--- src/rtl/mac_feeder.sv ---
// Purpose: pairs each SpMV nonzero with x[col] from vector memory and pushes them to the mac in order.
// Latency: vec_req one cycle after accept; wr at the earliest one edge after the x[col] response lands.
// Backpressure: nz_ready drops when FIFO_DEPTH nonzeros are in flight or the matrix is closing; stall holds pushes.
module mac_feeder #(
    parameter int INTERMEDIATOR_DEPTH      = 8,
    parameter int LOG2_INTERMEDIATOR_DEPTH = $clog2(INTERMEDIATOR_DEPTH - 1),
    parameter int COL_WIDTH                = 32,
    parameter int FIFO_DEPTH               = 16,
    parameter int EOF_DELAY                = 16
) (
    input  logic                                clk,
    input  logic                                rst,
    input  logic                                nz_valid,
    output logic                                nz_ready,
    input  logic                                nz_last,
    input  logic [LOG2_INTERMEDIATOR_DEPTH-1:0] nz_row,
    input  logic [COL_WIDTH-1:0]                nz_col,
    input  logic [63:0]                         nz_val,
    output logic                                vec_req,
    output logic [COL_WIDTH-1:0]                vec_addr,
    input  logic                                vec_rsp_valid,
    input  logic [63:0]                         vec_rsp_data,
    output logic                                wr,
    output logic [LOG2_INTERMEDIATOR_DEPTH-1:0] row,
    output logic [63:0]                         v0,
    output logic [63:0]                         v1,
    input  logic                                stall,
    output logic                                eof,
    output logic                                busy,
    output logic                                err
);

    localparam int PW = $clog2(FIFO_DEPTH);
    localparam int CW = PW + 1;
    localparam int DW = $clog2(EOF_DELAY + 1);
    localparam logic [CW-1:0] FULL = CW'(FIFO_DEPTH);

    typedef enum logic [2:0] {S_IDLE, S_RUN, S_DRAIN, S_WAIT, S_EOF} state_t;

    state_t                state, state_nxt;
    logic [DW-1:0]         delay, delay_nxt;

    // Entry storage: row/value written on accept, x[col] written by the fill pointer.
    logic [LOG2_INTERMEDIATOR_DEPTH-1:0] row_mem [FIFO_DEPTH];
    logic [63:0]           val_mem [FIFO_DEPTH];
    logic [63:0]           x_mem   [FIFO_DEPTH];
    logic [FIFO_DEPTH-1:0] filled;

    logic [PW-1:0]         head, tail, fill;
    logic [CW-1:0]         count;        // accepted, not yet pushed
    logic [CW-1:0]         outstanding;  // requests issued, not yet answered

    logic accept, do_push, rsp_ok;

    assign accept   = nz_valid && nz_ready;
    assign do_push  = !stall && (count != '0) && filled[head];
    // Only answers to issued requests are accepted; anything else is dropped.
    assign rsp_ok   = vec_rsp_valid && (outstanding != '0);

    assign nz_ready = !rst && (count != FULL) && (state == S_IDLE || state == S_RUN);
    assign eof      = (state == S_EOF);
    assign busy     = (state != S_IDLE) || (count != '0);

    // Payload storage needs no reset; validity lives in the filled bits.
    always_ff @(posedge clk) begin
        if (accept) begin
            row_mem[tail] <= nz_row;
            val_mem[tail] <= nz_val;
        end
        if (rsp_ok) begin
            x_mem[fill] <= vec_rsp_data;
        end
    end

    // Pointers, occupancy, request issue, push register and sticky error.
    always_ff @(posedge clk or posedge rst) begin
        if (rst) begin
            head        <= '0;
            tail        <= '0;
            fill        <= '0;
            count       <= '0;
            outstanding <= '0;
            filled      <= '0;
            vec_req     <= 1'b0;
            vec_addr    <= '0;
            wr          <= 1'b0;
            row         <= '0;
            v0          <= '0;
            v1          <= '0;
            err         <= 1'b0;
        end else begin
            vec_req <= accept;
            if (accept) begin
                vec_addr     <= nz_col;
                filled[tail] <= 1'b0;
                tail         <= tail + 1'b1;
            end
            if (rsp_ok) begin
                filled[fill] <= 1'b1;
                fill         <= fill + 1'b1;
            end
            if (vec_rsp_valid && (outstanding == '0)) begin
                err <= 1'b1;
            end
            wr <= do_push;
            if (do_push) begin
                row          <= row_mem[head];
                v0           <= val_mem[head];
                v1           <= x_mem[head];
                filled[head] <= 1'b0;
                head         <= head + 1'b1;
            end
            case ({accept, do_push})
                2'b10:   count <= count + 1'b1;
                2'b01:   count <= count - 1'b1;
                default: ;
            endcase
            case ({vec_req, rsp_ok})
                2'b10:   outstanding <= outstanding + 1'b1;
                2'b01:   outstanding <= outstanding - 1'b1;
                default: ;
            endcase
        end
    end

    // Matrix-level state register.
    always_ff @(posedge clk or posedge rst) begin
        if (rst) begin
            state <= S_IDLE;
            delay <= '0;
        end else begin
            state <= state_nxt;
            delay <= delay_nxt;
        end
    end

    // Next state: close the matrix on the last nonzero, drain, idle EOF_DELAY cycles, pulse eof.
    always_comb begin
        state_nxt = state;
        delay_nxt = delay;
        case (state)
            S_IDLE: begin
                if (accept) state_nxt = nz_last ? S_DRAIN : S_RUN;
            end
            S_RUN: begin
                if (accept && nz_last) state_nxt = S_DRAIN;
            end
            S_DRAIN: begin
                // count reaches zero in the cycle the final wr is presented.
                if (count == '0) begin
                    state_nxt = S_WAIT;
                    delay_nxt = '0;
                end
            end
            S_WAIT: begin
                if (delay == DW'(EOF_DELAY - 1)) state_nxt = S_EOF;
                else                             delay_nxt = delay + 1'b1;
            end
            S_EOF: begin
                state_nxt = S_IDLE;
            end
            default: begin
                state_nxt = S_IDLE;
            end
        endcase
    end

endmodule

--- config.mk ---
export PLATFORM = ihp-sg13g2
export DESIGN_NAME = mac_feeder
export DESIGN_NICKNAME = d
export VERILOG_FILES = /design/src/rtl/mac_feeder.sv
export SDC_FILE = /design/constraint.sdc
export NUM_CORES = 2
export LEC_CHECK = 0
export ABC_CLOCK_PERIOD_IN_PS = 7170
export BUFFER_PORTS_ARGS = -buffer_cell sg13g2_buf_4
export CAP_MARGIN = 20
export CORE_UTILIZATION = 45
export DETAILED_ROUTE_END_ITERATION = 12
export GPL_ROUTABILITY_DRIVEN = 1
export PLACE_DENSITY = 0.69
export SLEW_MARGIN = 20
export SYNTH_ARGS = -nofsm -noshare
export SYNTH_HDL_FRONTEND = slang
export SYNTH_SLANG_ARGS = --single-unit
--- constraint.sdc ---
create_clock -name clk -period 7.17 [get_ports clk]
set_input_delay 0.717 -clock clk [delete_from_list [all_inputs] [get_ports clk]]
set_output_delay 0.717 -clock clk [all_outputs]
set_load 0.005 [all_outputs]
Yosys cells after proc, flatten, opt, wreduce, memory -nomap -nowiden --
Memories as Yosys holds them, arrays and structs flattened. A register that Yosys moved wholly into a read port is not among the register bits. Index checks and enable logic that the tools add are counted.
Cells by class: bitwise logic cells 5, divide/modulo/power cells 0, muxes and demuxes 26, shift-type cells 0, reductions and logical operators 26, eq/ne operators 15, multiply operators 0, $lt $le $gt $ge 6, add/sub/neg operators 8
Operators by type and width (count):
- $mux 16 | 3
- $and 16x16->16 | 2
- $not 16->16 | 2
- $pmux 5 s2 | 3
- $or 16x16->16 | 1
- $add 5x1->5 const B | 3
- $lt 4x5->1 const B | 3
- $add 4x1->4 const B | 3
- $demux 1 s4 | 3
- $ge 4x1->1 const B | 3
- $mux 3 | 4
- $pmux 3 s4 | 1
- $logic_and 1x1->1 | 11
- $logic_not 5->1 | 2
- $mux 5 | 2
- $reduce_bool 5->1 | 2
- $sub 5x1->5 const B | 2
- $mux 1 | 8
- $ne 2x2->1 const B | 4
- $eq 3x2->1 const B | 2
- $reduce_bool 2->1 | 3
- $eq 5x4->1 const B | 1
- $ne 5x5->1 const B | 1
- $bmux 1 s4 | 1
- 12 further kinds | 16
Storage, ports and cells: memory bits (writable) 2096, word-level logic and storage cells 101, output and inout bits 169, ROM bits 0, memories kept 3, bits in registers 81, latch bits 0
Memory list:
- val_mem | words 16, bits a word 64, read ports 1, clocked after Yosys merged registers in 1, wr ports 1, line 45 | logic [63:0] val_mem [FIFO_DEPTH];
- x_mem | words 16, bits a word 64, read ports 1, clocked after Yosys merged registers in 1, wr ports 1, line 46 | logic [63:0] x_mem [FIFO_DEPTH];
- row_mem | words 16, bits a word 3, read ports 1, clocked after Yosys merged registers in 1, wr ports 1, line 44 | logic [LOG2_INTERMEDIATOR_DEPTH-1:0] row_mem [FIFO_DEPTH];

Depth between registers and ports, before layout --
depth in word-level cells 11, depth in mapped cells 13, gate-level depth less buffers 8

Worst setup path after synthesis --
Ideal clock, no wire load.
path kind input -> register, start input rst, end memory row_mem[14][0] (netlist name), stages 11, path slack 5.386 ns, data required time 7.048 ns, arrival time 1.662 ns, path buffers 5, path through nor3_2 > o21ai_1 > buf_4 > inv_8 > and3_2 > buf_8 > and2_2 > buf_8 > buf_16 > buf_16 > mux2_1
On the way: longest elaborated chain between the ends 6
RTL lines:
- from (decl) | line 12 | input logic rst,
- $logic_not 1->1 (no line)
- $logic_and 1x1->1 (2 in a row) | line 60 | assign nz_ready = !rst && (count != FULL) && (state == S_IDLE || state == S_RUN);
- named net nz_ready | line 14 | output logic nz_ready,
- $logic_and 1x1->1 | line 55 | assign accept = nz_valid && nz_ready;
- $mux 1 | line 66 | if (accept) begin
- $mux 1 (implied by the code) | line 67 | row_mem[tail] <= nz_row;
- to (decl) | line 44
The timed path passes the listed nets, and every way through them passes these cells.

Worst setup path in the final report --
start register head[0], end register v1[30] (read register of x_mem)
On the way: longest elaborated chain between the ends 3
RTL lines:
- from (decl) | line 49 | logic [PW-1:0] head, tail, fill;
- from (signal assigned) | line 111 | head <= head + 1'b1;
- $bmux 1 s4 | line 56 | assign do_push = !stall && (count != '0) && filled[head];
- $mux 1 (implied by the code) | line 56
- $logic_and 1x1->1 | line 56
- to (decl) | line 26 | output logic [63:0] v1,
Parallel ways exist; a longest one is shown, timed or not. The select of a mux whose other input is x is not followed. A chain may end at the register's enable or synchronous reset.

==> results.md <==
Final layout:
- Summing all multi-input logic gate instances after layout gives 68300 um2.
- Fill cells in the final layout number 20545.
- The sequential cell area is 113000 um2.
- The layout cell share with drive strength beyond 1 is 0.0828.
- The post-layout net count is 9314.
- The number of antenna diodes is 0.
- From synthesis to final layout, the design area changed by 18.4%.
- Excluding fillers, the count of instances in the completed layout stands at 9175.

CTS:
- The clock reaches the later pin of the worst-skew pair after 0.46 ns.
- The master cell of the clock root buffer is sg13g2_buf_16.
- The number of buffers on the longest clock path is 4.
- The H-tree depth is 6.
- Hold repair after CTS inserted 0 buffers.
- The post-CTS clock slew at the launch and capture registers of the worst setup and hold paths is 0.02 ns.
- Clock tree synthesis inserted a total of 370 buffers.
- The TritonCTS clock tree is built.
- The sink count of the clock tree is 2308.
- Buffers added to address setup during post-CTS repair amount to 0.
- Once the clock tree was built, the resizer swapped 0 gates to a different size.

Power and ir drop:
- The sequential fraction of design power is 0.521.
- The leakage power is 14000 nW.
- Summed over all nets, the switching power comes to 0.0103 W.
- The worst-case IR drop observed on VDD is 0.00552 V.
- The proportion of power drawn by combinational gates is 0.243.
- The design draws 0.0516 W.
- The clock network fraction of total power is 0.235.
- The internal power is 0.0413 W.
- The net switching fraction of the power is 0.200.
- In this run the power density over the cells is 228 nW/um2.

Yosys:
- Yosys attributes the largest share of cell area to sg13g2_dfrbpq_1, sg13g2_mux2_1, sg13g2_mux4_1, sg13g2_buf_8, sg13g2_buf_1.
- The average size of a mapped cell is 30.8 um2.
- The share of synthesized area in the top cell type comes to 0.592.
- For this run, the number of Yosys warnings is 1.
- The mapped netlist covers 191000 um2.
- Summed over all instances, the cell type with the most area after synthesis is sg13g2_dfrbpq_1.
- The number of synthesized register bits is 2308.
- For this run, the register share of the synthesized area comes to 0.592.
- In the synthesized netlist the dominant register cell turns out to be sg13g2_dfrbpq_1.
- The synthesized netlist contains 39 unique library cells.
- The post-synthesis instance total is 6202.

Die:
- The horizontal die dimension is 687 um.
- The floorplan step defined a die boundary enclosing 471000 um2.
- The floorplan has 171 rows.
- During tapcell insertion the tool placed 0 well taps.
- The starting utilization of the core area is 0.454.
- The floorplan die height is 687 um.
- The area of the core region is 421000 um2.
- 338 I/O pins were placed.

Timing:
- The worst relative slew slack is 0.430.
- Based on the critical path, the design can be clocked at up to 268 MHz.
- The number of max-fanout violations in the final report was 1.
- The minimum period implied by the final worst setup slack is 3.74 ns.
- The final critical-path share of the clock period is 0.521.
- The count of endpoints failing setup in the final report is 0.
- At the pin with the least slew margin, the transition time is 1.43 ns.
- Setup repair after global routing left no endpoint under its margin.
- The max-slew violation total from the final report is 0.
- After routing, the total negative slack on setup checks comes to 0 ns.
- The clock tree skew after final layout is 0.0127 ns.
- The hold violation count in the final report is 0.

GRT:
- Entering global routing, the biggest net connects 17 pins.
- The number of antenna violations at the first check in global routing is 2.
- The total overflow left after global routing is 0.
- The first-pass GRT wire length is 518000 um.
- The number of global-route vias before repair came to 63544.
- In the global route stage, overall resource usage came out at 0.0933.

Route:
- The routed wire length per instance is 38.1 um.
- In the routed design, unresolved DRC markers number 0.
- The length of the first detailed-routing pass in iterations is 5.
- The length of routed wiring on Metal2 is 189000 um.
- The total length of routed Metal4 wires is 2950 um.
- The uppermost layer routed is Metal4.
- The final routed wirelength across all metal layers is 350000 um.
- In the routed layout, each cell is associated on average with a via count of 6.12.
- The Metal3 layer wire length in the routed design is 158000 um.
- The total number of vias is 56175.
- Once detail routing completed, the nets flagged for antenna violations numbered 0.
- The DRC violation total after the first TritonRoute iteration is 2008.

Status:
- The checks that failed: max-fanout violations.
- The run finished, with violations left.

Placed design:
- The count of placed standard cells including taps is 8773.
- The HPWL after detailed placement is 259000 um.
- The congestion estimate from routability-driven global placement came to 0.465.
- The count of buffers inserted at the top-level ports is 337.

Hold path:
- In this run the worst hold path is classified as flop to flop.

Worst setup path:
- The required arrival time at the worst endpoint is 7.51 ns.
- The arrival time of the worst setup path is 4.07 ns.
- The worst-path maximum fanout is 8.
- The worst setup path is launched from a flop.
- The type of destination of the critical path is a flop.
- The type of the setup path with the least slack is flop to flop.

Run:
- Across the run, the number of max-cap violations was 0.
## stage by stage
stage                      util  setup WS, ns  hold slack (ns)  area (um2)
after CTS                 0.538          3.50            0.253      226000
final                     0.538          3.43            0.289      226000
after floorplan               -          2.65            0.259      206000
after global routing      0.538          3.30            0.244      226000
after detailed placement  0.494          3.45            0.281      208000
after global placement    0.494          3.48            0.275      208000
## cells by family (layout without fill, tap and decap cells)
family                 after synthesis  count (layout)  share of synthesized area
multiplexers                      2927            2927                      0.346
buffers and inverters              754            1632                     0.0506
flip-flops                        2308            2308                      0.592
AO/OA/AOI/OAI                       56              56                    0.00282
other                                1            2096                  0.0000380
AND/OR/NAND/NOR                    132             132                    0.00647
XOR/XNOR                            24              24                    0.00182
## routing by layer
layer	track usage	up-vias
Metal5	0	-
Metal4	0.000707	0
Metal3	0.155	406
Metal2	0.223	26417
Metal1	-	29352
## cell usage after synthesis (8+ instances only)
master / instances
sg13g2_a21oi_1: 28
sg13g2_buf_1: 335
sg13g2_buf_16: 19
sg13g2_buf_2: 130
sg13g2_buf_4: 96
sg13g2_buf_8: 156
sg13g2_dfrbpq_1: 2308
sg13g2_inv_1: 16
sg13g2_mux2_1: 2272
sg13g2_mux4_1: 655
sg13g2_nand2_1: 25
sg13g2_nand2b_1: 8
sg13g2_nor2_1: 24
sg13g2_nor3_1: 17
sg13g2_nor4_1: 12
sg13g2_o21ai_1: 18
sg13g2_xnor2_1: 15
sg13g2_xor2_1: 9
## registers in the layout (all words and copies together) (netlist names), 3 cells and up
signal	count
count	5
v0	64
head	4
val_mem	1024
x_mem	1024
delay	5
filled	16
vec_addr	32
tail	4
row_mem	48
outstanding	5
fill	4
v1	64
row	3
state	3
## worst max-delay path, stage by stage, from the launching register on
cell,delay (ns)
sg13g2_dfrbpq_1,0.23
sg13g2_buf_1,0.28
sg13g2_buf_1,0.33
sg13g2_buf_1,0.33
sg13g2_buf_1,0.32
sg13g2_buf_1,0.35
sg13g2_buf_1,0.39
sg13g2_buf_1,0.40
sg13g2_buf_1,0.34
sg13g2_mux4_1,0.32
sg13g2_mux4_1,0.20
sg13g2_mux2_1,0.13
## path summary, 6_finish.rpt
kind	startpoint	endpoint	slack (ns)	cells past startpoint
min	err	err	0.29	1
min reg2reg	err	err	0.29	1
max	head[0]	v1[30]	3.43	11
max reg2reg	head[0]	v1[30]	3.43	11
min in group asynchronous	rst	v0[17]	0.84	2
max in group asynchronous	rst	row[0]	5.02	7
## layout make-up
type | instances | share of cell area
multi-input combinational | 3139 | 0.302
sequential | 2308 | 0.500
tie | 2096 | 0.0673
timing repair buffer | 1212 | 0.0497
clock inverter | 1 | 0.0000481
inverter | 18 | 0.000497
clock buffer | 401 | 0.0804
## power groups by stage
stage | logic [W] | registers (W) | clock network (W)
4_1_cts | 0.0127 | 0.0269 | 0.0122
5_1_grt | 0.0134 | 0.0273 | 0.0127
3_5_place_dp | 0.0126 | 0.0271 | 0
3_3_place_gp | 0.0124 | 0.0269 | 0
6_report | 0.0126 | 0.0269 | 0.0121
2_1_floorplan | 0.0103 | 0.0263 | 0
## cells in the final DEF, fill, tap and decap left out, drive strengths merged, types with 15 or more instances in the layout
master and n:
tiehi 2096, dfrbpq 2308, mux2 2272, inv 19, nor2 27, buf 1613
o21ai 18, mux4 655, xnor2 15, nor3 21, nand2 30, a21oi 29
(Power assumes the default switching activity.)
